**src/rtl/unary_binary_mac_arbiter.sv**
```systemverilog
// unary_binary_mac_arbiter: round-robin share of one multi-cycle MAC (a*b+c) among N requesters
// Ports: clk, reset_n (async active-low); req_valid/req_ready/req_a/req_b/req_c request side;
//   rsp_valid/rsp_ready/rsp_id/rsp_out/rsp_err response side; mac_valid/mac_a/mac_b/mac_c launch
//   and mac_ready/mac_out result from the MAC; busy while a transaction is in flight.
// Define UB_MAC_ARB_TIMEOUT_EN to abort WAIT after TIMEOUT cycles with rsp_err=1, rsp_out=0.
module unary_binary_mac_arbiter #(
  parameter int N       = 4,
  parameter int W       = 4,
  parameter int TIMEOUT = 64
) (
  input  logic                 clk,
  input  logic                 reset_n,
  input  logic [N-1:0]         req_valid,
  output logic [N-1:0]         req_ready,
  input  logic [N*W-1:0]       req_a,
  input  logic [N*W-1:0]       req_b,
  input  logic [N*W-1:0]       req_c,
  output logic                 rsp_valid,
  input  logic                 rsp_ready,
  output logic [$clog2(N)-1:0] rsp_id,
  output logic [2*W-1:0]       rsp_out,
  output logic                 rsp_err,
  output logic                 mac_valid,
  output logic [W-1:0]         mac_a,
  output logic [W-1:0]         mac_b,
  output logic [W-1:0]         mac_c,
  input  logic                 mac_ready,
  input  logic [2*W-1:0]       mac_out,
  output logic                 busy
);
  localparam int IW = $clog2(N);
  localparam logic [IW:0] NN = (IW+1)'(N);
  typedef enum logic [1:0] {IDLE, ISSUE, WAIT, RESP} state_e;
  state_e state_q, state_d;
  logic [IW-1:0] rr_q, rr_d, id_q, id_d, win;
  logic [IW:0] s;
  logic hit;
  logic [W-1:0] a_q, a_d, b_q, b_d, c_q, c_d;
  logic [2*W-1:0] out_q, out_d;
`ifdef UB_MAC_ARB_TIMEOUT_EN
  localparam int CW = $clog2(TIMEOUT+1);
  logic [CW-1:0] cnt_q, cnt_d;
  logic err_q, err_d;
`endif
  // descending scan so the requester closest to rr_q is the last (winning) assignment
  always_comb begin
    win = '0;
    hit = 1'b0;
    s = '0;
    for (int k = N-1; k >= 0; k--) begin
      s = {1'b0, rr_q} + (IW+1)'(k);
      if (s >= NN) s = s - NN;
      if (req_valid[IW'(s)]) begin
        win = IW'(s);
        hit = 1'b1;
      end
    end
  end
  always_comb begin
    state_d = state_q;
    rr_d = rr_q;
    id_d = id_q;
    a_d = a_q;
    b_d = b_q;
    c_d = c_q;
    out_d = out_q;
`ifdef UB_MAC_ARB_TIMEOUT_EN
    cnt_d = cnt_q;
    err_d = err_q;
`endif
    case (state_q)
      IDLE: if (hit) begin
        state_d = ISSUE;
        id_d = win;
        rr_d = (win == IW'(N-1)) ? '0 : win + 1'b1;
        a_d = req_a[win*W +: W];
        b_d = req_b[win*W +: W];
        c_d = req_c[win*W +: W];
      end
      ISSUE: begin
        state_d = WAIT;
`ifdef UB_MAC_ARB_TIMEOUT_EN
        cnt_d = '0;
`endif
      end
      WAIT: if (mac_ready) begin
        state_d = RESP;
        out_d = mac_out;
`ifdef UB_MAC_ARB_TIMEOUT_EN
        err_d = 1'b0;
      end else if (cnt_q == CW'(TIMEOUT-1)) begin
        state_d = RESP;
        out_d = '0;
        err_d = 1'b1;
      end else begin
        cnt_d = cnt_q + 1'b1;
`endif
      end
      default: if (rsp_ready) state_d = IDLE;
    endcase
  end
  always_ff @(posedge clk or negedge reset_n) begin
    if (!reset_n) begin
      state_q <= IDLE;
      rr_q <= '0;
      id_q <= '0;
      a_q <= '0;
      b_q <= '0;
      c_q <= '0;
      out_q <= '0;
`ifdef UB_MAC_ARB_TIMEOUT_EN
      cnt_q <= '0;
      err_q <= 1'b0;
`endif
    end else begin
      state_q <= state_d;
      rr_q <= rr_d;
      id_q <= id_d;
      a_q <= a_d;
      b_q <= b_d;
      c_q <= c_d;
      out_q <= out_d;
`ifdef UB_MAC_ARB_TIMEOUT_EN
      cnt_q <= cnt_d;
      err_q <= err_d;
`endif
    end
  end
  assign req_ready = (state_q == IDLE && hit) ? {{(N-1){1'b0}}, 1'b1} << win : '0;
  assign mac_valid = state_q == ISSUE;
  assign rsp_valid = state_q == RESP;
  assign busy = state_q != IDLE;
  assign rsp_id = id_q;
  assign rsp_out = out_q;
  assign mac_a = a_q;
  assign mac_b = b_q;
  assign mac_c = c_q;
`ifdef UB_MAC_ARB_TIMEOUT_EN
  assign rsp_err = err_q;
`else
  assign rsp_err = 1'b0;
`endif
endmodule
```
**config.mk**
```make
export PLATFORM = ihp-sg13g2
export DESIGN_NAME = unary_binary_mac_arbiter
export DESIGN_NICKNAME = d
export VERILOG_FILES = /design/src/rtl/unary_binary_mac_arbiter.sv
export SDC_FILE = /design/constraint.sdc
export NUM_CORES = 1
export LEC_CHECK = 0
export ABC_AREA = 1
export BUFFER_PORTS_ARGS = -buffer_cell sg13g2_buf_2
export CAP_MARGIN = 10
export CORE_ASPECT_RATIO = 0.8
export CORE_MARGIN = 20
export CORE_UTILIZATION = 30
export DETAILED_ROUTE_END_ITERATION = 12
export GPL_TIMING_DRIVEN = 1
export HOLD_SLACK_MARGIN = 0.15
export MAX_ROUTING_LAYER = Metal4
export PLACE_DENSITY = 0.6
export SYNTH_ARGS = -nofsm -noshare
export SYNTH_HDL_FRONTEND = slang
export SYNTH_SLANG_ARGS = --single-unit
```
**constraint.sdc**
```tcl
create_clock -name clk -period 2.77 [get_ports clk]
set_input_delay 0.1385 -clock clk [delete_from_list [all_inputs] [get_ports clk]]
set_output_delay 0.1385 -clock clk [all_outputs]
set_load 0.05 [all_outputs]
```
==> results.sh, run 1 <==
export IMPL_grt_pass1_wl_um=12880
export IMPL_multi_input_comb_area_um2=1715
export IMPL_dp_slack_ns=0.8439
export IMPL_regArea_um2=1274
export IMPL_end_kind="primary output"
export IMPL_cts_made_buffers=5
export IMPL_grt_overflow=0
export IMPL_hold_viol_final=0
export IMPL_wirelength_metal2_um=4179
export IMPL_synth_seq_cells=26
export IMPL_htree_levels=2
export IMPL_rsz0062_at_grt="no"
export IMPL_cts_tree="built"
export IMPL_hold_path_depth=5
export IMPL_fp_dieArea_um2=21140
export IMPL_fmax_mhz=487.0
export IMPL_totalWireLength_um=8670
export IMPL_syn_num_nets=290
export IMPL_min_period_over_period_pct=74.13
export IMPL_required_ns=2.63
export IMPL_crit_path_max_fanout=8
export IMPL_path_depth=14
export IMPL_dr_pass1_iters=4
export IMPL_layout_commonest_cell="buf_2"
export IMPL_place_congestion=0.7085
export IMPL_grt_max_degree=9
export IMPL_yosys_warnings=1
export IMPL_crit_type="reg -> out"
export IMPL_worst_slack_ns=0.7166
export IMPL_worstRegToRegCells=15
export IMPL_wl_metal3_um=4458
export IMPL_syn2layout_area_growth_pct=28.89
export IMPL_setup_viol=0
export IMPL_layout_drive_gt1_share_pct=39.12
export IMPL_dp_hpwl_um=7173
export IMPL_start_util_pct=31.27
export IMPL_worstPathArrival_ns=1.91
export IMPL_cp_common_cell="nand2_2"
export IMPL_yosysUniqueCellTypes=29
export IMPL_worst_pin_slew_ns=0.4112
export IMPL_max_stage_delay_ns=0.24
export IMPL_vias=1792
export IMPL_io_buffers=92
export IMPL_core_area_um2=10630
export IMPL_antenna_found_initial=0
export IMPL_io_pins=94
export IMPL_antennaDiodeCount=0
export IMPL_syn_area_per_cell_um2=14.70
export IMPL_slew_headroom_pct=83.60
export IMPL_drv_fanout=0
export IMPL_drc=0
export IMPL_final_max_slew_viol_count=0
export IMPL_nets=404
export IMPL_worst_path_buf_inv=5
export IMPL_layout_common_cells="buf_2 (92), nand3_1 (45), dfrbpq_1 (26)"
export IMPL_taps=0
export IMPL_cap_violations=0
export IMPL_setup_tns_ns=0
export IMPL_drt_first_iter_violations=76
export IMPL_synth_seq_area_share_pct=38.34
export IMPL_routed_via_density=5.271
export IMPL_root_buffer="buf_4"
export IMPL_clock_latency_ns=0.20
export IMPL_hold_path_class="in -> reg"
export IMPL_rows=24
export IMPL_grt_pass1_vias=2021
export IMPL_slowest_stage="dfrbpq_1"
export IMPL_ant_nets=0
export IMPL_finalCriticalPeriod_ns=2.053
export IMPL_wl_metal4_um=33
export IMPL_clock_sinks=26
export IMPL_clockBufferDepth=2
export IMPL_top_layer_used="Metal4"
export IMPL_clkTransAtPathRegs_ns=0.05
export IMPL_cts_resized=0
export IMPL_crit_chain="buf_1 -> inv_8 -> nand2_2 -> nand2_1 -> nand2_1 -> nand3b_1 -> nand2_2 -> nand2_1 -> nand2_2 -> buf_1 -> buf_1 -> nand2_2 -> nor2_1 -> buf_2"
export IMPL_n_fill_cell=687
export IMPL_cts_setup_buffers=0
export IMPL_syn_area_um2=3322
export IMPL_die_x_um=157.7
export IMPL_fin_skew_ns=0.007167
export IMPL_grt_total_usage_pct=7.554
export IMPL_die_height_um=134.1
export IMPL_synth_cells=226
export IMPL_wl_per_cell_um=25.50
export IMPL_status="finished clean"
export IMPL_start_kind="register"
export IMPL_critPathTopFamily="buffers and inverters"
## layout make-up
type / instances / share of cell area [%]
clock buffer: 5 / 1.695
clock inverter: 2 / 0.2542
inverter: 14 / 2.119
multi-input combinational: 173 / 40.04
sequential: 26 / 29.75
tie: 1 / 0.1695
timing repair buffer: 119 / 25.97
## registers in the layout (all words and copies together), names as in the netlist
register,flops
state_q,2
rr_q,2
mac_a,4
rsp_out,8
mac_c,4
mac_b,4
rsp_id,2
## path summary, 6_finish.rpt
check	from	to	slack (ns)
min reg2reg	rsp_id[1]	rsp_id[1]	0.31
max reg2reg	rr_q[0]	mac_b[2]	0.86
max	rr_q[0]	req_ready[3]	0.72
max in group asynchronous	reset_n	mac_a[1]	1.94
min in group asynchronous	reset_n	mac_b[0]	0.51
min	req_b[4]	mac_b[0]	0.21
## kinds of logic after synthesis
group,synth area share (%)
AND/OR/NAND/NOR,39.98
flip-flops,38.34
buffers and inverters,9.831
AO/OA/AOI/OAI,5.953
multiplexers,4.369
XOR/XNOR,1.311
other,0.2185
## what timing repair did
item / CTS / global route
hold buffers: 9 / 0
hold endpoints to repair: 10 / 0
endpoints found under the setup margin: 0 / 0
## cell usage after synthesis, drive strengths merged
library cell / number / area, um^2
a21o: 3 / 38.10
a21oi: 14 / 132.5
and2: 1 / 9.072
buf: 12 / 235.9
dfrbpq: 26 / 1274
inv: 14 / 90.72
mux2: 8 / 145.2
nand2: 37 / 337.5
nand2b: 13 / 117.9
nand3: 45 / 408.2
nand3b: 1 / 12.70
nand4: 1 / 10.89
nor2: 14 / 127.0
nor2b: 27 / 263.1
nor3: 3 / 41.73
o21ai: 3 / 27.22
tielo: 1 / 7.258
xnor2: 2 / 29.03
xor2: 1 / 14.52
## tightest hold or removal path, stage by stage
cell     delay [ns]
buf_2          0.05
nand2_1        0.05
nand3_1        0.04
nor2b_1        0.03
nor2b_1        0.04
## metrics by stage
stage	util (%)	instance area, um^2	instances	hold slack [ns]
detailed placement	38.13	4052	324	0.2942
CTS	40.30	4282	340	0.2063
global route	40.30	4282	340	0.2143
finish	40.30	4282	340	0.2111
global placement	38.13	4052	324	0.2845
floorplan	-	3322	226	0.2355
## routing by layer
layer   track usage, %  vias to the layer above
Metal2           11.41                      797
Metal1               -                      985
Metal4               0                        0
Metal5               -                        -
Metal3           10.42                       10
Power of run 1 is left out: the tool's default activity adds up to more than one toggle a clock period on the data nets, which glitch-free logic cannot reach.
==> run 2: changes to the inputs <==
==> constraint.sdc (replaced) <==
create_clock -name clk -period 1.9 [get_ports clk]
set_input_delay 0.095 -clock clk [delete_from_list [all_inputs] [get_ports clk]]
set_output_delay 0.095 -clock clk [all_outputs]
set_load 0.05 [all_outputs]
==> results.sh, run 2 (synthesis results as in run 1) <==
export IMPL_status="finished clean"
export IMPL_setup_tns_ns=0
export IMPL_root_buffer="buf_4"
export IMPL_setup_viol=0
export IMPL_nets=407
export IMPL_fp_dieArea_um2=21140
export IMPL_clkTransAtPathRegs_ns=0.06
export IMPL_grt_pass1_vias=2013
export IMPL_crit_type="reg -> out"
export IMPL_fmax_mhz=586.7
export IMPL_clock_sinks=26
export IMPL_hold_path_class="in -> reg"
export IMPL_n_fill_cell=699
export IMPL_layout_drive_gt1_share_pct=39.94
export IMPL_grt_overflow=0
export IMPL_taps=0
export IMPL_start_kind="register"
export IMPL_core_area_um2=10630
export IMPL_rsz0062_at_grt="no"
export IMPL_die_x_um=157.7
export IMPL_totalWireLength_um=8701
export IMPL_htree_levels=2
export IMPL_final_max_slew_viol_count=0
export IMPL_wl_metal4_um=213
export IMPL_wl_per_cell_um=25.37
export IMPL_grt_pass1_wl_um=12840
export IMPL_routed_via_density=5.224
export IMPL_layout_commonest_cell="buf_2"
export IMPL_start_util_pct=31.27
export IMPL_end_kind="primary output"
export IMPL_slew_headroom_pct=83.73
export IMPL_min_period_over_period_pct=89.71
export IMPL_clock_latency_ns=0.20
export IMPL_place_congestion=0.7096
export IMPL_io_pins=94
export IMPL_largest_reg_flops=8
export IMPL_crit_chain="buf_2 -> nand2_1 -> nand2_2 -> nand2_2 -> nand2_2 -> inv_2 -> nand4_1 -> nand2_2 -> buf_2 -> buf_1 -> nor3_2 -> buf_2"
export IMPL_drc=0
export IMPL_ant_nets=0
export IMPL_clockBufferDepth=2
export IMPL_dr_pass1_iters=4
export IMPL_worstPathArrival_ns=1.61
export IMPL_wirelength_metal2_um=4138
export IMPL_cts_tree="built"
export IMPL_drv_fanout=0
export IMPL_cts_made_buffers=5
export IMPL_required_ns=1.80
export IMPL_worst_pin_slew_ns=0.4079
export IMPL_antenna_found_initial=0
export IMPL_cts_setup_buffers=0
export IMPL_syn2layout_area_growth_pct=29.77
export IMPL_layout_common_cells="buf_2 (95), nand3_1 (45), dfrbpq_1 (25)"
export IMPL_wl_metal3_um=4349
export IMPL_antennaDiodeCount=0
export IMPL_die_height_um=134.1
export IMPL_vias=1792
export IMPL_max_stage_delay_ns=0.24
export IMPL_slowest_stage="dfrbpq_2"
export IMPL_rows=24
export IMPL_dp_hpwl_um=7146
export IMPL_hold_viol_final=0
export IMPL_fin_skew_ns=0.01019
export IMPL_crit_path_max_fanout=8
export IMPL_cap_violations=0
export IMPL_grt_max_degree=9
export IMPL_drt_first_iter_violations=80
export IMPL_io_buffers=92
export IMPL_finalCriticalPeriod_ns=1.704
export IMPL_cp_common_cell="nand2_2"
export IMPL_grt_total_usage_pct=7.699
-- run 2: cell types whose count changed in the layout (fill, tap and decap cells not counted) --
cell and change:
dfrbpq_2 +1, buf_2 +3, dfrbpq_1 -1
-- run 2: per-stage QoR --
stage / hold WS (ns) / instance area, um^2 / setup slack [ns] / cells / util (%)
global placement: 0.2859 / 4077 / 0.2908 / 327 / 38.37
detailed placement: 0.2812 / 4077 / 0.2256 / 327 / 38.37
finish: 0.1628 / 4311 / 0.1956 / 343 / 40.57
CTS: 0.1545 / 4307 / 0.05541 / 343 / 40.54
floorplan: 0.1920 / 3322 / 0.4406 / 226 / -
global route: 0.1632 / 4311 / 0.005243 / 343 / 40.57
-- run 2: final timing paths --
| check | start | endpoint | slack, ns | cells after the start |
|---|---|---|---|---|
| min | req_b[4] | mac_b[0] | 0.16 | 5 |
| max reg2reg | rr_q[0] | mac_c[2] | 0.33 | 13 |
| min reg2reg | rsp_id[1] | rsp_id[1] | 0.30 | 2 |
| max | rr_q[0] | req_ready[1] | 0.20 | 12 |
| min in group asynchronous | reset_n | mac_b[0] | 0.50 | 2 |
| max in group asynchronous | reset_n | rsp_out[1] | 1.12 | 3 |
-- run 2: what timing repair did --
action / 4_1_cts / 5_1_grt
hold endpoints to repair: 12 / 0
hold buffers: 9 / 0
setup endpoints to repair: 0 / 4
gates resized for setup: 0 / 2
-- run 2: critical path, delay by kind of cell, from the launching register on --
kind	cells	cell delay (ns)
buffers and inverters	5	0.60
and+or+nand+nor	7	0.57
DFF	1	0.24
-- run 2: cell type report --
class                   instances  area [um^2]  share of cell area, %
tie cells                       1        7.258                 0.1684
flip-flops and latches         26         1276                  29.59
inverters                      14        90.72                  2.104
clock inverters                 2        10.89                 0.2525
multi-input cells             173         1715                  39.77
clock buffers                   5        72.58                  1.684
repair buffers                122         1139                  26.43
-- run 2: per-layer routing --
| metal | up-vias | GRT usage (%) | part of all wire [%] |
|---|---|---|---|
| Metal5 | - | - | 0 |
| Metal4 | 0 | 0 | 2.4 |
| Metal3 | 40 | 10.28 | 50 |
| Metal2 | 760 | 12.06 | 48 |
| Metal1 | 992 | - | - |
Power of run 2 is left out for the same reason.
==> run 3: changes to the inputs <==
--- a/config.mk
+++ b/config.mk
@@ -14,7 +14,6 @@
 export DETAILED_ROUTE_END_ITERATION = 12
 export GPL_TIMING_DRIVEN = 1
 export HOLD_SLACK_MARGIN = 0.15
-export MAX_ROUTING_LAYER = Metal4
 export PLACE_DENSITY = 0.6
 export SYNTH_ARGS = -nofsm -noshare
 export SYNTH_HDL_FRONTEND = slang
==> results.sh, run 3 (synthesis results as in run 1) <==
export IMPL_htree_levels=2
export IMPL_grt_pass1_vias=2002
export IMPL_worst_pin_slew_ns=0.4078
export IMPL_hold_viol_final=0
export IMPL_cts_made_buffers=5
export IMPL_io_pins=94
export IMPL_grt_max_degree=9
export IMPL_grt_total_usage_pct=5.540
export IMPL_dp_hpwl_um=7146
export IMPL_wl_per_cell_um=25.38
export IMPL_drc=0
export IMPL_taps=0
export IMPL_slew_headroom_pct=83.74
export IMPL_antennaDiodeCount=0
export IMPL_die_x_um=157.7
export IMPL_worstPathArrival_ns=1.61
export IMPL_antenna_found_initial=0
export IMPL_place_congestion=0.5684
export IMPL_final_max_slew_viol_count=0
export IMPL_root_buffer="buf_4"
export IMPL_crit_type="reg -> out"
export IMPL_nets=407
export IMPL_die_height_um=134.1
export IMPL_vias=1781
export IMPL_cts_tree="built"
export IMPL_min_period_over_period_pct=89.70
export IMPL_hold_path_class="in -> reg"
export IMPL_rows=24
export IMPL_grt_pass1_wl_um=12830
export IMPL_ant_nets=0
export IMPL_layout_commonest_cell="buf_2"
export IMPL_clock_latency_ns=0.20
export IMPL_dr_pass1_iters=4
export IMPL_setup_viol=0
export IMPL_core_area_um2=10630
export IMPL_cts_setup_buffers=0
export IMPL_end_kind="primary output"
export IMPL_start_util_pct=31.27
export IMPL_grt_overflow=0
export IMPL_start_kind="register"
export IMPL_clock_sinks=26
export IMPL_crit_path_max_fanout=7
export IMPL_rsz0062_at_grt="no"
export IMPL_totalWireLength_um=8706
export IMPL_syn2layout_area_growth_pct=29.77
export IMPL_fmax_mhz=586.8
export IMPL_clkTransAtPathRegs_ns=0.06
export IMPL_routed_via_density=5.192
export IMPL_required_ns=1.80
export IMPL_largest_reg_flops=8
export IMPL_io_buffers=92
export IMPL_drt_first_iter_violations=80
export IMPL_holdWs_ns=0.1632
export IMPL_status="finished clean"
export IMPL_layout_common_cells="buf_2 (95), nand3_1 (45), dfrbpq_1 (25)"
export IMPL_clockBufferDepth=2
export IMPL_fp_dieArea_um2=21140
export IMPL_setup_tns_ns=0
export IMPL_finalCriticalPeriod_ns=1.704
export IMPL_layout_drive_gt1_share_pct=39.94
export IMPL_drv_fanout=0
export IMPL_fin_skew_ns=0.01094
export IMPL_cap_violations=0
run 3: cell counts in the layout (fill, tap and decap cells not counted):
No cell type changed its count.
run 3: area by class of cell:
class | instances | area (um^2)
clock buffers | 5 | 72.58
clock inverters | 2 | 10.89
fillers | 699 | 6314
inverters | 14 | 90.72
multi-input cells | 173 | 1715
flip-flops and latches | 26 | 1276
tie cells | 1 | 7.258
repair buffers | 122 | 1139
run 3: metrics by stage:
step | area [um^2] | worst slack, ns | cells | utilization, %
floorplan | 3322 | 0.4406 | 226 | -
finish | 4311 | 0.1958 | 343 | 40.57
global placement | 4077 | 0.2908 | 327 | 38.37
detailed placement | 4077 | 0.2256 | 327 | 38.37
CTS | 4307 | 0.05541 | 343 | 40.54
global route | 4311 | 0.01013 | 343 | 40.57
run 3: path summary, 6_finish.rpt:
kind | start | endpoint | slack, ns | depth (start not counted)
min | req_b[4] | mac_b[0] | 0.16 | 5
max | rr_q[0] | req_ready[0] | 0.20 | 10
max in group asynchronous | reset_n | rsp_out[1] | 1.12 | 3
min in group asynchronous | reset_n | mac_b[0] | 0.50 | 2
min reg2reg | rsp_id[1] | rsp_id[1] | 0.30 | 2
max reg2reg | rr_q[0] | mac_c[2] | 0.33 | 13
run 3: timing repair:
action / in CTS / in global routing
setup endpoints to repair: 0 / 4
gates resized for setup: 0 / 2
endpoints found under the hold margin: 12 / 0
hold buffers: 9 / 0
run 3: metal layers:
layer | routed length [um] | share of wire (%) | up-vias | global-route usage, %
Metal1 | - | - | 992 | -
Metal2 | 4242 | 49 | 767 | 11.98
Metal3 | 4386 | 50 | 22 | 10.31
Metal4 | 77 | 0.88 | 0 | 0
Metal5 | 0 | 0 | - | 0
run 3: critical path: stages, from the launching register on:
cell and delay, ns:
dfrbpq_2 0.24, buf_2 0.15, xnor2_1 0.14, nor2_2 0.08
nor2b_2 0.06, nand2_2 0.06, nand2_1 0.05, nand2_2 0.11
buf_1 0.15, nor3_1 0.17, buf_2 0.19
Power of run 3 is left out for the same reason.
